## src/rtl/branch_resolve_unit.sv

```systemverilog
// EX-stage branch resolution: evaluates the RV32I branch condition, forms the target,
// checks it against the fetch-time prediction and keeps saturating predictor statistics.
module branch_resolve_unit #(
    parameter int XLEN       = 32,
    parameter int CNT_W      = 16,
    parameter int ILEN_BYTES = 4
) (
    input  logic             clk,
    input  logic             rst_n,
    input  logic             in_valid,
    input  logic             stall,
    input  logic             flush,
    input  logic             clr_stats,
    input  logic [2:0]       funct3,
    input  logic [XLEN-1:0]  rs1_data,
    input  logic [XLEN-1:0]  rs2_data,
    input  logic [XLEN-1:0]  pc,
    input  logic [XLEN-1:0]  imm,
    input  logic             pred_taken,
    input  logic [XLEN-1:0]  pred_target,
    output logic             out_valid,
    output logic             br_taken,
    output logic             br_eq,
    output logic             br_lt,
    output logic [XLEN-1:0]  br_target,
    output logic [XLEN-1:0]  redirect_pc,
    output logic             mispredict,
    output logic             illegal,
    output logic [CNT_W-1:0] br_count,
    output logic [CNT_W-1:0] mispred_count
);

    typedef struct packed {
        logic            valid;
        logic            taken;
        logic            eq;
        logic            lt;
        logic [XLEN-1:0] target;
        logic [XLEN-1:0] redirect;
        logic            misp;
        logic            ill;
    } brRes_t;

    localparam logic [CNT_W-1:0] CNT_MAX = '1;

    brRes_t nxt, res;
    logic   ltSigned, ltUnsigned, countEn;
    logic [XLEN-1:0] fallThru;

    always_comb begin
        nxt        = '0;
        ltSigned   = $signed(rs1_data) < $signed(rs2_data);
        ltUnsigned = rs1_data < rs2_data;
        fallThru   = pc + XLEN'(ILEN_BYTES);
        nxt.valid  = in_valid;
        nxt.eq     = (rs1_data == rs2_data);
        // funct3[1] selects unsigned compare for both BLTU/BGEU and the reserved codes
        nxt.lt     = !nxt.eq && (funct3[1] ? ltUnsigned : ltSigned);
        nxt.target = pc + imm;
        case (funct3)
            3'b000:  nxt.taken = nxt.eq;
            3'b001:  nxt.taken = !nxt.eq;
            3'b100:  nxt.taken = ltSigned;
            3'b101:  nxt.taken = !ltSigned;
            3'b110:  nxt.taken = ltUnsigned;
            3'b111:  nxt.taken = !ltUnsigned;
            default: nxt.ill   = 1'b1;
        endcase
        nxt.redirect = nxt.taken ? nxt.target : fallThru;
        nxt.misp     = in_valid && !nxt.ill &&
                       ((nxt.taken != pred_taken) ||
                        (nxt.taken && (pred_target != nxt.target)));
        nxt.ill      = nxt.ill && in_valid;
        countEn      = in_valid && !stall && !flush && !nxt.ill;
    end

    // Flush only kills the control bits; the datapath fields may stay stale.
    always_ff @(posedge clk or negedge rst_n) begin
        if (!rst_n) begin
            res <= '0;
        end else if (flush) begin
            res.valid <= 1'b0;
            res.misp  <= 1'b0;
            res.ill   <= 1'b0;
        end else if (!stall) begin
            res <= nxt;
        end
    end

    always_ff @(posedge clk or negedge rst_n) begin
        if (!rst_n) begin
            br_count      <= '0;
            mispred_count <= '0;
        end else if (clr_stats) begin
            br_count      <= '0;
            mispred_count <= '0;
        end else if (countEn) begin
            if (br_count != CNT_MAX)
                br_count <= br_count + 1'b1;
            if (nxt.misp && mispred_count != CNT_MAX)
                mispred_count <= mispred_count + 1'b1;
        end
    end

    assign out_valid   = res.valid;
    assign br_taken    = res.taken;
    assign br_eq       = res.eq;
    assign br_lt       = res.lt;
    assign br_target   = res.target;
    assign redirect_pc = res.redirect;
    assign mispredict  = res.misp;
    assign illegal     = res.ill;

endmodule

```

## config.mk

```make
export PLATFORM = asap7
export DESIGN_NAME = branch_resolve_unit
export DESIGN_NICKNAME = d
export VERILOG_FILES = /design/src/rtl/branch_resolve_unit.sv
export SDC_FILE = /design/constraint.sdc
export NUM_CORES = 1
export LEC_CHECK = 0
export BUFFER_PORTS_ARGS = -buffer_cell BUFx2_ASAP7_75t_R
export CAP_MARGIN = 0
export CELL_PAD_IN_SITES_DETAIL_PLACEMENT = 0
export CELL_PAD_IN_SITES_GLOBAL_PLACEMENT = 1
export CORE_ASPECT_RATIO = 0.6
export CORE_UTILIZATION = 35
export CORNER = BC
export CTS_CLUSTER_DIAMETER = 10
export DETAILED_ROUTE_END_ITERATION = 12
export GPL_TIMING_DRIVEN = 0
export PLACE_DENSITY = 0.79
export SLEW_MARGIN = 10
export SYNTH_ARGS = -nofsm -noshare
export SYNTH_HDL_FRONTEND = slang
export SYNTH_SLANG_ARGS = --single-unit
```

## constraint.sdc

```tcl
# times in ps, capacitances in fF
create_clock -name clk -period 690 [get_ports clk]
set_input_delay 138 -clock clk [delete_from_list [all_inputs] [get_ports clk]]
set_output_delay 138 -clock clk [all_outputs]
set_load 3 [all_outputs]
```

# Word level (Yosys, flattened, before mapping)
# Cells that the tools add are included.
# word_totals
register_bits	102
input_bits	170
out_inout_bits	102
# op_classes
add_sub_neg	4
n_lt_le_gt_ge	2
n_eq_ne	11
n_mux	13
bitwise_logic	2
reduce_logical	24
# op_table
operator	n
16-bit two-way mux	6
70-bit two-way mux	1
32-bit less-than comparator	2
16-bit by 1-bit adder with 16-bit output (second input constant)	2
32-bit by 3-bit adder with 32-bit output (second input constant)	1
32-bit adder	1
32-bit == test	1
32-bit two-way mux	1
16-bit != test (second input constant)	2
32-bit != test	1
3-bit == test (second input constant)	4
1-bit logical AND	9
1-bit zero test	6
1-bit case mux with 6 select lines	1
2-bit AND reduction	3
2-bit nonzero test	3
6-bit OR reduction	1
3-bit by 1-bit == test with 1-bit output (second input constant)	1
3-bit zero test	1
1-bit two-way mux	3
2-bit two-way mux	1
2-bit by 1-bit != test with 1-bit output (second input constant)	1
1-bit NOT	2
1-bit logical OR	1
1-bit != test	1

# Logic depth before layout (Yosys ltp)
# Gate-level depths: netlist of the first run.
# depth
word_depth	10
ltp_mapped	15
depth_no_buf	14

# Worst setup path before layout of the first run
# No wires, ideal clock.
# synth_timing
kind	input to register
from	in pc[0]
to	reg mispred_count[1]
t_arrival_ps	503.0
required_time_ps	675.1
slack_ps	172.1
path_stages	15
n_path_buf	1
path_cell_list	AND2x2 -> FAx1 -> XNOR2x1 -> XNOR2x2 -> XNOR2x2 -> OR4x1 -> AO221x1 -> OR4x1 -> OR3x1 -> OR5x1 -> OR5x1 -> OR5x1 -> BUFx4f -> NAND2x1 -> AND3x1
# synth_via
elab_chain_cells	8
# synth_lines
element	line	source
from (decl)	17	input logic [XLEN-1:0] pc,
32-bit adder	59	nxt.target = pc + imm;
32-bit != test	72	(nxt.taken && (pred_target != nxt.target)));
1-bit logical AND	72	
1-bit logical OR	71	((nxt.taken != pred_taken) ||
1-bit logical AND	70	nxt.misp = in_valid && !nxt.ill &&
1-bit logical AND	100	if (nxt.misp && mispred_count != CNT_MAX)
2-bit nonzero test (no line)	-	
2-bit AND reduction (no line)	-	
to (signal assigned)	101	mispred_count <= mispred_count + 1'b1;
to (decl)	30	output logic [CNT_W-1:0] mispred_count
# Every way passes these cells.
# A chain may end at the register's enable or synchronous reset.

# Worst setup path in the final report of the first run
# layout_timing
from	in pc[0]
to	reg mispred_count[11]
# Same word-level chain as after synthesis.

==> results.md, run 1 <==
Layout:
- After the last flow step, the layout net total stands at 1741.
- After routing the design area is about 180 um^2.
- The area growth from synthesis to layout is 20.24%.
- The filler cells instantiated in the layout total ~2300.
- The count of antenna diodes in the layout is 0.
- The share of cells above drive strength 1 is roughly 47%.
- The count of placed standard cells in the final layout, fillers left out is between 1500 and 2000.

GRT:
- The global-route wire length before repair is between 6000 and 7000 um.
- For this run, global-route usage on M2 was measured as a little over a quarter.
- The via count of the first global-routing pass is approximately 12000.
- Global routing used between 15 and 20% of the available M3 tracks.
- The global-route usage over all layers is between 10% and 20%.
- The largest net degree at the start of global routing is 50.
- The M4 demand-to-capacity share in global routing is under 10%.
- Global routing finished with a remaining overflow of 0.
- In this run the most used layer during global routing was M2.

Worst setup path:
- The most numerous cell type found on the critical path is OR5x1_ASAP7_75t_R.
- The cell count of the worst reg-to-reg path is 11.
- The classification of the worst setup path is in -> reg.
- The delay of the slowest cell on the worst path is 71 ps.
- The kind of launch point of the worst setup path is a primary input.
- For the worst setup path, the data arrival time is roughly 560 ps.
- The slowest stage of the critical path belongs to the cell FAx1_ASAP7_75t_R.
- The biggest fanout along the worst timing path is 7.
- The nature of the critical path endpoint is a flop.
- The critical path goes through BUFx2, AND2x2, FAx1, XNOR2x2, OR4x1, AO221x1, OR4x1, OR3x1, OR5x1, OR5x1, OR5x1, NAND2x1, OA211x2.
- The required time at the worst-slack endpoint is between 700 and 800 ps.
- Across all register-to-register paths, the minimum setup slack is roughly 340 ps.

STA:
- Setup repair after global routing left no endpoint under its margin.
- The transition at the pin with the smallest max-transition slack is ~110 ps.
- The count of pins over their slew limit was 0.
- The worst hold slack is between 30 and 40 ps.
- For this run, the top clock speed supported by timing is between 1500 and 2000 MHz.
- Adding up every negative setup slack in the final design gives 0 ps.
- The number of endpoints with negative hold slack in the final report is 0.
- In the finished design, the share of the clock period the worst path needs comes to between 70% and 80%.
- The routed design could run at a clock period as short as between 500 and 600 ps.
- The final count of negative-setup-slack endpoints is 0.
- The worst max-slew margin expressed relative to the limit is between 60% and 70%.
- The post-layout worst setup margin is 158.1 ps.
- The clock skew is around 4.7 ps.

Yosys:
- Counting flops and latches in the post-synthesis netlist gives 102.
- The sequential area share after synthesis is around a quarter.
- Summing every instance area after synthesis gives 151.0 um^2.
- The post-synthesis average cell area is between 0.1 and 0.15 um^2.
- The number of library cell types mapped by synthesis is 44.
- The flip-flop cell with the highest count after synthesis is DFFASRHQNx1_ASAP7_75t_R.
- Synthesis handed over a netlist of 1210 instances.
- The share of synthesized registers carrying an async set or reset is 100.0%.
- The top cell type's share of synthesized area is 25.61%.
- Summed over all instances, the cell type with the most area after synthesis is DFFASRHQNx1_ASAP7_75t_R.
- For this run, the number of Yosys warnings is 1.
- Ranked by total cell area, the synthesized netlist is headed by DFFASRHQNx1_ASAP7_75t_R 26%, XNOR2x2_ASAP7_75t_R 9.3%, XOR2x2_ASAP7_75t_R 6.3%, NAND2x1_ASAP7_75t_R 5.9%, AO21x1_ASAP7_75t_R 5.3%.

Route:
- The total vias in the final route is roughly 13000.
- The total M4 wirelength after detailed routing is 543 um.
- After detailed routing, the wire length on M2 is 1911 um.
- The via density per instance is 7.677.
- Wires add up to 4587 um.
- The final antenna-violating net count is 0.
- The first routing iteration left just over 300 violations.
- The number of DRC violations after detailed routing is 0.
- For this run, the detailed router's first-pass iteration total came to 4.
- Dividing the detail-routed wire length by the instance count gives between 2 and 3 um.
- After detailed routing, the M3 layer carries around 1900 um of wire.

Power and ir drop:
- For this design the ratio of total power to cell area is approximately 4500 mW/mm^2.
- Summed over all cells, the static leakage comes to between 0.1 and 0.15 uW.
- The maximum VDD drop is 2.293 mV.

Floorplan:
- The die outline height is 18.09 um.
- Pin placement for this block handled about 270 I/O pins.
- The initial core utilization is between 30% and 40%.
- The row count is between 50 and 60.
- The floorplan step defined a die boundary enclosing approximately 520 um^2.
- The core outline area is approximately 430 um^2.
- The die width is approximately 29 um.

Clock network:
- Hold repair after CTS inserted 0 buffers.
- The quantity of gates resized following cts is 0.
- The clock insertion delay at the later pin of the skew report is roughly 47 ps.
- In this run the number of H-tree levels came out at 3.
- Post-CTS timing repair inserted 0 buffers for setup.
- The clock transition at the registers of the reported paths is ~15 ps.
- The CTS tree is done.
- The total CTS buffers is 9.
- The tree is rooted in a BUFx8_ASAP7_75t_R.
- The number of buffers on the longest clock path is 2.
- The clock sink count is slightly above 100.

Placement:
- OpenSTA, run right after detailed placement, puts the worst setup slack at about 100 ps.
- During placement, the flow inserted port buffers numbering 246.
- The total half-perimeter wirelength after legalization and detailed placement is around 3900 um.
- Once placement finished, the instance area stood at about 180 um^2.
- The routability-driven placement congestion ratio is 0.6055.
- The number of placed instances, taps included, is roughly 1700.

Outcome:
- The run finished with clean final reports.

Worst hold path:
- The depth of the worst hold-timing path is 1.
- The tightest min-delay check is of the reg -> reg type.

Run:
- The tool flagged a number of max-cap violations equal to 0.
synth_stat cells, types with 7 or more instances:
cell                     number
AND2x2_ASAP7_75t_R           75
AND3x1_ASAP7_75t_R           58
AND4x1_ASAP7_75t_R           40
AND5x1_ASAP7_75t_R           16
AO21x1_ASAP7_75t_R           92
AO221x1_ASAP7_75t_R          15
AO22x1_ASAP7_75t_R            8
AO31x2_ASAP7_75t_R            8
AOI211x1_ASAP7_75t_R          7
AOI21x1_ASAP7_75t_R          18
AOI22x1_ASAP7_75t_R           9
BUFx2_ASAP7_75t_R            42
BUFx3_ASAP7_75t_R            10
DFFASRHQNx1_ASAP7_75t_R     102
INVx1_ASAP7_75t_R           171
MAJx2_ASAP7_75t_R            32
NAND2x1_ASAP7_75t_R         101
NOR2x1_ASAP7_75t_R           20
OA211x2_ASAP7_75t_R          58
OA21x2_ASAP7_75t_R           52
OAI21x1_ASAP7_75t_R          20
OR2x2_ASAP7_75t_R            25
OR3x1_ASAP7_75t_R            26
OR4x1_ASAP7_75t_R            14
OR5x1_ASAP7_75t_R             8
XNOR2x2_ASAP7_75t_R          88
XOR2x2_ASAP7_75t_R           59
layer usage:
metal	up-vias	part of all wire [%]
M7	-	0
M6	0	0.087
M5	4	5.4
M4	240	12
M3	1003	41
M2	7202	42
M1	4779	-
metrics by stage:
stage / total power, uW / util [%]
2_1_floorplan: 542.8 / -
3_3_place_gp: 652.0 / 41.64
3_5_place_dp: 655.3 / 41.79
4_1_cts: 820.6 / 42.55
5_1_grt: 845.0 / 42.55
6_report: 819.7 / 42.55
worst paths after layout:
kind,end,startpoint
max,mispred_count[11]$_DFFE_PN0P_,pc[0]
min,br_lt$_DFFE_PN0P_,br_lt$_DFFE_PN0P_
max reg2reg,mispred_count[14]$_DFFE_PN0P_,mispred_count[0]$_DFFE_PN0P_
min reg2reg,br_lt$_DFFE_PN0P_,br_lt$_DFFE_PN0P_
max in group asynchronous,redirect_pc[8]$_DFFE_PN0P_,rst_n
min in group asynchronous,br_count[4]$_DFFE_PN0P_,rst_n
final cells by class:
class | instances | area [um^2] | area share (%)
Tap cell | 148 | 4.316 | 2.377
Timing Repair Buffer | 248 | 18.59 | 10.24
Sequential cell | 102 | 38.67 | 21.30
Clock buffer | 10 | 1.648 | 0.9075
Inverter | 171 | 7.480 | 4.120
Multi-Input combinational cell | 879 | 100.2 | 55.19
Buffer | 57 | 4.607 | 2.538
Tie cell | 102 | 4.461 | 2.457
Clock inverter | 6 | 1.589 | 0.8754
layout by cell type (no fill, tap or decap), types with 3 or more instances in the layout:
| cell type | instances |
|---|---|
| BUFx2_ASAP7_75t_R | 288 |
| BUFx6f_ASAP7_75t_R | 3 |
| XOR2x2_ASAP7_75t_R | 59 |
| AO31x2_ASAP7_75t_R | 8 |
| AND3x1_ASAP7_75t_R | 58 |
| AOI211x1_ASAP7_75t_R | 7 |
| MAJx2_ASAP7_75t_R | 32 |
| OR4x1_ASAP7_75t_R | 14 |
| OA21x2_ASAP7_75t_R | 52 |
| NOR3x1_ASAP7_75t_R | 3 |
| AO21x1_ASAP7_75t_R | 92 |
| INVx1_ASAP7_75t_R | 171 |
| AND5x1_ASAP7_75t_R | 16 |
| BUFx8_ASAP7_75t_R | 9 |
| AO22x1_ASAP7_75t_R | 8 |
| CKINVDCx6p67_ASAP7_75t_R | 4 |
| AOI21x1_ASAP7_75t_R | 18 |
| NOR2x1_ASAP7_75t_R | 20 |
| OAI21x1_ASAP7_75t_R | 20 |
| OA31x2_ASAP7_75t_R | 3 |
| AO32x1_ASAP7_75t_R | 5 |
| DFFASRHQNx1_ASAP7_75t_R | 102 |
| OR3x1_ASAP7_75t_R | 26 |
| AND4x1_ASAP7_75t_R | 40 |
| NAND2x1_ASAP7_75t_R | 101 |
| AO221x1_ASAP7_75t_R | 15 |
| OR2x2_ASAP7_75t_R | 25 |
| AO211x2_ASAP7_75t_R | 6 |
| AND2x2_ASAP7_75t_R | 75 |
| BUFx3_ASAP7_75t_R | 11 |
| OA211x2_ASAP7_75t_R | 58 |
| TIEHIx1_ASAP7_75t_R | 102 |
| AOI22x1_ASAP7_75t_R | 9 |
| XNOR2x2_ASAP7_75t_R | 88 |
| OR5x1_ASAP7_75t_R | 8 |
sequential cells by signal, summed over array words and instances, names as in the netlist:
name	count
mispredict	1
br_target	32
out_valid	1
mispred_count	16
br_count	16
br_taken	1
illegal	1
br_lt	1
br_eq	1
redirect_pc	32
cell families (layout without fill, tap and decap cells):
logic type,Yosys count,count (layout),synth area share [%]
adders and majority gates,33,33,2.916
AOI/OAI and AO/OA,308,308,23.82
buffers and inverters,228,492,8.005
and+or+nand+nor,389,389,23.77
xor gates and xnor gates,149,149,15.85
other,1,102,0.02897
DFF,102,102,25.61
power breakdown:
part	internal (uW)	switching [uW]
logic	207	220
registers	210	16.3
clock network	70.3	96.8
critical path: cells and delay by family:
family	cells	cell delay, ps
adders and majority gates	1	71
AOI/OAI and AO/OA	2	52
and+or+nand+nor	8	245
xor gates and xnor gates	1	36
buffers and inverters	1	15
Note: power is estimated with default switching activity, not from simulation.
==> run 2: changes to the inputs <==
--- a/config.mk
+++ b/config.mk
@@ -15,7 +15,7 @@
 export CTS_CLUSTER_DIAMETER = 10
 export DETAILED_ROUTE_END_ITERATION = 12
 export GPL_TIMING_DRIVEN = 0
-export PLACE_DENSITY = 0.79
+export PLACE_DENSITY = 0.82
 export SLEW_MARGIN = 10
 export SYNTH_ARGS = -nofsm -noshare
 export SYNTH_HDL_FRONTEND = slang
==> constraint.sdc (replaced) <==
# times in ps, capacitances in fF
create_clock -name clk -period 489 [get_ports clk]
set_input_delay 97.8 -clock clk [delete_from_list [all_inputs] [get_ports clk]]
set_output_delay 97.8 -clock clk [all_outputs]
set_load 3 [all_outputs]
==> run 2 against run 1 <==
Global-route usage down 0.065 points; register-to-register slack got worse by 200 ps; combinational power grew 41%; via count up 0.33%; die area stayed put; hold slack about the same; clock skew is 1.4 ps lower; largest power group unchanged.
==> results.md, run 2 (same netlist as run 1, synthesis figures left out) <==
Clock network:
- The root buffer selected by CTS is BUFx8_ASAP7_75t_R.
- After clock tree synthesis, the flow added hold-fix buffers numbering 0.
- For the worst-skew pair, the clock arrives at the later sink with an insertion delay of ~45 ps.
- The CTS tree is done.
- TritonCTS created 9 clock buffers.
- For this design, the sink count on the clock tree is approximately 100.
- The number of buffers on the longest clock path is 2.
- The clock transition at the registers of the reported paths is 15 ps.
- The H-tree was split into 3 levels.

Worst hold path:
- In this run the worst hold path is classified as reg -> reg.
- The depth of the worst hold-timing path is 1.

Placement:
- The count of buffers added on input and output ports is approximately 250.
- The worst setup slack before clock tree synthesis is -55.29 ps.
- The number of placed cells counting well taps is approximately 1700.
- Detailed placement finished with a half-perimeter wire length of approximately 3900 um.
- Routability-driven placement finished with a final weighted congestion of just over 0.6.

Floorplan:
- For this configuration, the core starts out at a cell density of 35.39%.
- The die width is slightly below 30 um.
- During I/O placement, the number of pins put on the boundary was 272.
- In this run the standard cell core region covers 426.7 um^2.
- The floorplan step set the die height to between 15 and 20 um.
- The row count is 59.
- The die covers about 520 um^2.

Route:
- After detailed routing, the number of remaining DRC violations is 0.
- Detailed routing inserted a total of roughly 13000 vias.
- The routed wire length is between 4000 and 5000 um.
- The first-pass detailed-route iteration total is 6.
- After detailed routing, the average wire length per cell comes to around 2.7 um.
- The total M4 wirelength after detailed routing is approximately 600 um.
- The detailed router's first-iteration violation count is about 320.
- The sum of routed wire segments on M2 is 1809 um.
- Dividing the detail-routed via count by the number of cells gives roughly 7.7.
- The final antenna-violating net count is 0.
- The total M3 wirelength after detailed routing is 1938 um.

STA:
- The minimum period implied by the final worst setup slack is slightly below 500 ps.
- Across the routed clock network, the largest skew measured is around 3.3 ps.
- The number of endpoints with negative hold slack in the final report is 0.
- At the pin with the least slew margin, the transition time is ~110 ps.
- Derived from the worst setup path, the maximum achievable clock frequency is roughly 2100 MHz.
- The fraction of the cycle the final worst path needs is 98.49%.
- The post-layout worst setup margin is about 7.4 ps.
- Setup violations remaining at the end of the flow were counted as 0.
- Setup repair after global routing left no endpoint under its margin.
- The count of pins over their slew limit is 0.
- Measured against its own limit, the worst slew margin works out to 66.48%.
- The worst hold slack is between 30 and 40 ps.

Outcome:
- The run finished with clean final reports.

GRT:
- Entering global routing, the biggest net connects 48 pins.
- For this run, the total global-route usage over all layers was measured as slightly above 10%.
- The first global-routing pass estimated approximately 6600 um of wire.
- Summed over all layers, the global routing overflow is 0.
- The via count of the first global-routing pass is ~12000.

Worst setup path:
- The biggest fanout along the worst timing path is 8.
- Measured in cells, the most critical reg-to-reg path has a length of 11.
- The classification of the worst setup path is in -> reg.
- The arrival time at the worst endpoint is approximately 510 ps.
- The kind of launch point of the worst setup path is a primary input.
- The nature of the critical path endpoint is a flop.
- STA puts the critical path data required time at roughly 520 ps.

Power and ir drop:
- The power per standard cell area is 6315 mW/mm^2.
- For this design the static power due to leakage is roughly 0.11 uW.
- The sum of internal, switching and leakage power is 1149 uW.
- The maximum VDD drop is ~2.5 mV.

Layout:
- Counting the fill cells in the layout gives approximately 2300.
- The library cells used most frequently in the layout, excluding fill and tap cells, are 288 x BUFx2_ASAP7_75t_R, 171 x INVx1_ASAP7_75t_R, 102 x DFFASRHQNx1_ASAP7_75t_R, 102 x TIEHIx1_ASAP7_75t_R, 100 x NAND2x1_ASAP7_75t_R.
- The count of placed standard cells in the final layout, fillers left out is about 1700.
- The post-route netlist has between 40% and 50% of its cells at a drive strength greater than 1.
- After the last flow step, the layout net total stands at between 1500 and 2000.
- The commonest non-fill, non-tap cell in the layout is BUFx2_ASAP7_75t_R.
- The count of antenna diodes in the layout is 0.
- From synthesis to final layout, the design area changed by 20.49%.

Run:
- Across the run, the number of max-cap violations was 0.
[run 2: through the flow]
| stage | util [%] | TNS (ps) | cell area, um^2 |
|---|---|---|---|
| after floorplan | - | 0 | 155.4 |
| after global placement | 41.64 | -763.6 | 177.7 |
| after detailed placement | 41.79 | -804.6 | 178.3 |
| after CTS | 42.50 | 0 | 181.3 |
| after global routing | 42.64 | 0 | 181.9 |
| final | 42.64 | 0 | 181.9 |
[run 2: final timing paths]
check / startpoint / to / slack (ps)
min in group asynchronous: rst_n / br_count[4]$_DFFE_PN0P_ / 49
max in group asynchronous: rst_n / redirect_pc[5]$_DFFE_PN0P_ / 374
worst max register to register: mispred_count[0]$_DFFE_PN0P_ / mispred_count[14]$_DFFE_PN0P_ / 134
worst min-delay path: br_lt$_DFFE_PN0P_ / br_lt$_DFFE_PN0P_ / 39
worst min register to register: br_lt$_DFFE_PN0P_ / br_lt$_DFFE_PN0P_ / 39
worst max-delay path: pc[0] / mispred_count[7]$_DFFE_PN0P_ / 7
[run 2: timing repair]
action                     in CTS  in global routing
setup buffers                   3                  5
pin swaps                       1                  6
resized for setup               2                  1
gates cloned                    0                  1
setup endpoints to repair      11                 10
[run 2: cell type report]
type	instances	area [um^2]	area share [%]
multi-input cells	879	100.3	55.11
clock buffers	10	1.750	0.9617
tie cells	102	4.461	2.452
well taps	148	4.316	2.372
plain buffers	57	4.636	2.548
repair buffers	257	19.42	10.67
inverters	171	7.480	4.111
flip-flops and latches	102	38.67	21.25
clock inverters	5	0.9331	0.5129
[run 2: where the power goes]
group          switching (uW)  internal, uW  total [uW]
Combinational             309           295         604
Clock                     124           101         225
Sequential               23.8           296         320
Total                     456           692        1150
[run 2: worst max-delay path: stages]
cell and delay [ps]:
BUFx2_ASAP7_75t_R 15, AND2x2_ASAP7_75t_R 18, FAx1_ASAP7_75t_R 24, XNOR2x1_ASAP7_75t_R 21
XNOR2x2_ASAP7_75t_R 26, XNOR2x2_ASAP7_75t_R 25, OR4x1_ASAP7_75t_R 30, AO221x1_ASAP7_75t_R 27
OR4x1_ASAP7_75t_R 31, OR3x1_ASAP7_75t_R 23, OR5x1_ASAP7_75t_R 31, OR5x1_ASAP7_75t_R 35
OR5x2_ASAP7_75t_R 49, BUFx6f_ASAP7_75t_R 22, NAND2x1_ASAP7_75t_R 11, AND3x1_ASAP7_75t_R 18
[run 2: per-layer routing]
metal | GRT usage, % | share of wire, % | vias to the layer above
M1 | - | - | 4795
M2 | 25.53 | 39 | 7144
M3 | 18.13 | 42 | 1099
M4 | 3.928 | 13 | 231
M5 | 3.270 | 5.4 | 2
M6 | 0 | 0.022 | 0
M7 | 0 | 0 | -
==> run 3: changes to the inputs <==
--- a/config.mk
+++ b/config.mk
@@ -14,8 +14,9 @@
 export CORNER = BC
 export CTS_CLUSTER_DIAMETER = 10
 export DETAILED_ROUTE_END_ITERATION = 12
-export GPL_TIMING_DRIVEN = 0
+export MAX_ROUTING_LAYER = M5
 export PLACE_DENSITY = 0.82
+export RECOVER_POWER = 25
 export SLEW_MARGIN = 10
 export SYNTH_ARGS = -nofsm -noshare
 export SYNTH_HDL_FRONTEND = slang
==> run 3 against run 2 <==
First-iteration DRC count decreased by 9.9%; maximum frequency up 4.0%; core utilization is 0.59 points higher; sequential cell count stayed put; via count down 0.68%; cell count rose by 1.5%; sequential share of layout area shrank 0.29 points; combinational power increased by 2%; routed wire length decreased by 4.1%; critical path type unchanged; critical endpoint is now mispred_count[9]$_DFFE_PN0P_; largest power group unchanged.
==> results.md, run 3 (same netlist as run 1, synthesis figures left out) <==
Outcome:
- The flow ran to the end, and the final reports show no timing, DRC or antenna violations.

Worst setup path:
- STA classifies the critical path endpoint as a flop.
- The source of the worst register-to-register timing path is mispred_count[0]$_DFFE_PN0P_.
- The signal on the critical path passes through BUFx2, AND2x2, FAx1, XNOR2x1, XNOR2x2, XNOR2x2, OR4x1, AO221x1, OR4x1, OR3x1, OR5x1, OR5x1, OR5x1, BUFx6f, AO21x1, OA211x2.
- The total buffers and inverters traversed by the critical path is 2.
- In this design, the stage delay of the slowest critical-path cell is between 30 and 40 ps.
- The endpoint identified for the worst register-to-register timing path is mispred_count[5]$_DFFE_PN0P_.
- Along the worst path, the maximum fanout reaches 19.
- The critical-path cell with the highest stage delay is OR5x1_ASAP7_75t_R.
- The critical path starts at pc[0].
- On the critical path the largest part of the delay comes from simple AND/OR/NAND/NOR gates.
- The required time at the worst-slack endpoint is roughly 530 ps.
- The arrival time at the worst endpoint is 504 ps.
- By instance count, the cell type seen most on the critical path is OR5x1_ASAP7_75t_R.
- The worst setup path is launched from a primary input.
- The classification of the worst setup path is in -> reg.
- For flop-to-flop paths, the worst setup slack is approximately 120 ps.
- The cell count of the worst reg-to-reg path is 10.

Layout:
- The commonest non-fill, non-tap cell in the layout is BUFx2_ASAP7_75t_R.
- The number of antenna diodes in the final layout is 0.
- At the end of the flow, the number of nets in the layout was around 1800.
- Cells fill 43.23% of the core in the end.
- After the flow finishes, the layout carries non-filler instances totaling between 1500 and 2000.
- The share of cells above drive strength 1 is a little under half.
- Leaving out fill and tap cells, the most frequent cells in the layout are 273 x BUFx2_ASAP7_75t_R, 171 x INVx1_ASAP7_75t_R, 102 x DFFASRHQNx1_ASAP7_75t_R, 102 x TIEHIx1_ASAP7_75t_R, 101 x NAND2x1_ASAP7_75t_R.
- The area growth from synthesis to layout is 22.15%.

GRT:
- The largest net degree at the start of global routing is just under 60.
- The via count of the first global-routing pass was approximately 12000.
- The final global-route overflow total is 0.
- The global-route wire length before repair is 6487 um.
- Global routing used 12.97% of the available tracks.

Route:
- The average routed wire per standard cell is 2.508 um.
- For this block, the routed nets add up to about 4400 um of wire.
- The via density per instance is between 7 and 8.
- The count of nets left with antenna violations once routing finished came out at 0.
- The detailed router placed 13180 vias in this run.
- For this block, the initial DRC count from the detailed router was 292.
- The total M3 wirelength after detailed routing is about 1900 um.
- In the routed design, unresolved DRC markers number 0.
- The total M4 wirelength after detailed routing is 444 um.
- The sum of routed wire segments on M2 is between 1500 and 2000 um.
- The first detailed-routing pass took 4 iterations.

Placement:
- Prior to clock tree synthesis, the placed netlist has a worst setup slack of -19.91 ps.
- The count of buffers added on input and output ports is 271.
- The total half-perimeter wirelength after legalization and detailed placement is 3636 um.
- After detailed placement, the design holds a cell count of between 1500 and 2000.
- The routability-driven placement congestion ratio is approximately 0.68.

Worst hold path:
- For hold timing, the worst endpoint is br_lt$_DFFE_PN0P_.
- In this run the most critical hold path is launched from br_lt$_DFFE_PN0P_.
- The type of the most critical hold path is reg -> reg.
- Counting instances, the worst hold path has a depth of 1.

STA:
- Derived from the worst setup path, the maximum achievable clock frequency is 2160 MHz.
- The number of endpoints with negative hold slack in the final report is 0.
- The minimum period implied by the final worst setup slack is 463.0 ps.
- The count of pins over their slew limit came to 0.
- For the final database, setup skew stands at between 5 and 6 ps.
- For the pin with the worst max-slew slack, the measured transition is 210.2 ps.
- Headroom to the max-slew limit came out at approximately 34%.
- Setup repair after global routing left no endpoint under its margin.
- The worst path meets setup with approximately 26 ps of slack.
- The fraction of the cycle the final worst path needs is between 90 and 100%.
- Setup violations remaining at the end of the flow were counted as 0.

Floorplan:
- Once the floorplan was initialized, standard cells occupied a little over a third of the core.
- The top-level port count is approximately 270.
- The row count is 59.
- The total die area is between 500 and 600 um^2.
- The die is 28.81 um wide.
- The die is around 18 um tall.
- The core outline area is between 400 and 500 um^2.

Clock network:
- CTS built an H-tree with a depth of 3.
- After clock tree synthesis, the clock-pin slew on the worst setup and hold paths is between 15 and 20 ps.
- The CTS tree is done.
- The number of clock buffers added by TritonCTS is 9.
- The quantity of gates resized following cts is 0.
- The clock insertion delay at the later pin of the skew report is approximately 48 ps.
- The clock drives 102 sinks.
- The number of hold buffers added after CTS was 0.
- The buffer count from post-CTS setup fixing is 0.
- The number of buffers on the longest clock path is 2.
- The root buffer selected by CTS is BUFx8_ASAP7_75t_R.

Run:
- The number of max-capacitance violations reported is 0.

Power and ir drop:
- The static leakage power is around 0.11 uW.
- In this run the power density over the cells is approximately 6400 mW/mm^2.
- Across the VDD grid, the largest voltage drop is 2.311 mV.
-- run 3: through the flow --
stage,setup TNS [ps],hold WS (ps),power (uW),instance area [um^2]
after global placement,-166.1,38.59,933.6,181.0
after global routing,0,39.26,1212,184.4
after detailed placement,-231.8,38.54,936.9,181.0
after floorplan,0,37.24,765.9,155.4
final,0,38.80,1175,184.4
after CTS,0,38.72,1179,184.5
-- run 3: where the power goes --
group	total [uW]	internal [uW]	switching, uW
Clock	243	100	143
Sequential	318	296	22.1
Combinational	614	305	309
Total	1170	701	474
-- run 3: how the worst max path moves through the flow --
stage	to	cells past startpoint	slack (ps)
after floorplan	mispred_count[1]$_DFFE_PN0P_	15	11
after global placement	mispred_count[5]$_DFFE_PN0P_	16	-15
after detailed placement	mispred_count[9]$_DFFE_PN0P_	16	-20
after CTS	mispred_count[11]$_DFFE_PN0P_	16	29
after global routing	mispred_count[11]$_DFFE_PN0P_	16	18
final	mispred_count[9]$_DFFE_PN0P_	16	26
-- run 3: worst reg2reg max path, delay by kind of cell (launching register included) --
family / cells / stage delay [ps]
compound gates: 1 / 29
simple gates: 9 / 282
flops: 1 / 50
-- run 3: metal layers --
metal	up-vias	track usage, %	share of wire, %
M1	4846	-	-
M6	0	-	0
M5	0	3.364	5.9
M2	7159	24.62	40
M7	-	-	0
M4	227	2.776	10
M3	949	18.19	44
-- run 3: layout make-up --
| cell class | count | area [um^2] |
|---|---|---|
| Sequential cell | 102 | 38.67 |
| Multi-Input combinational cell | 879 | 100.2 |
| Clock buffer | 9 | 1.575 |
| Timing Repair Buffer | 339 | 25.85 |
| Inverter | 171 | 7.480 |
| Tap cell | 148 | 4.316 |
| Fill cell | 2336 | 242.2 |
| Clock inverter | 7 | 1.895 |
| Tie cell | 102 | 4.461 |
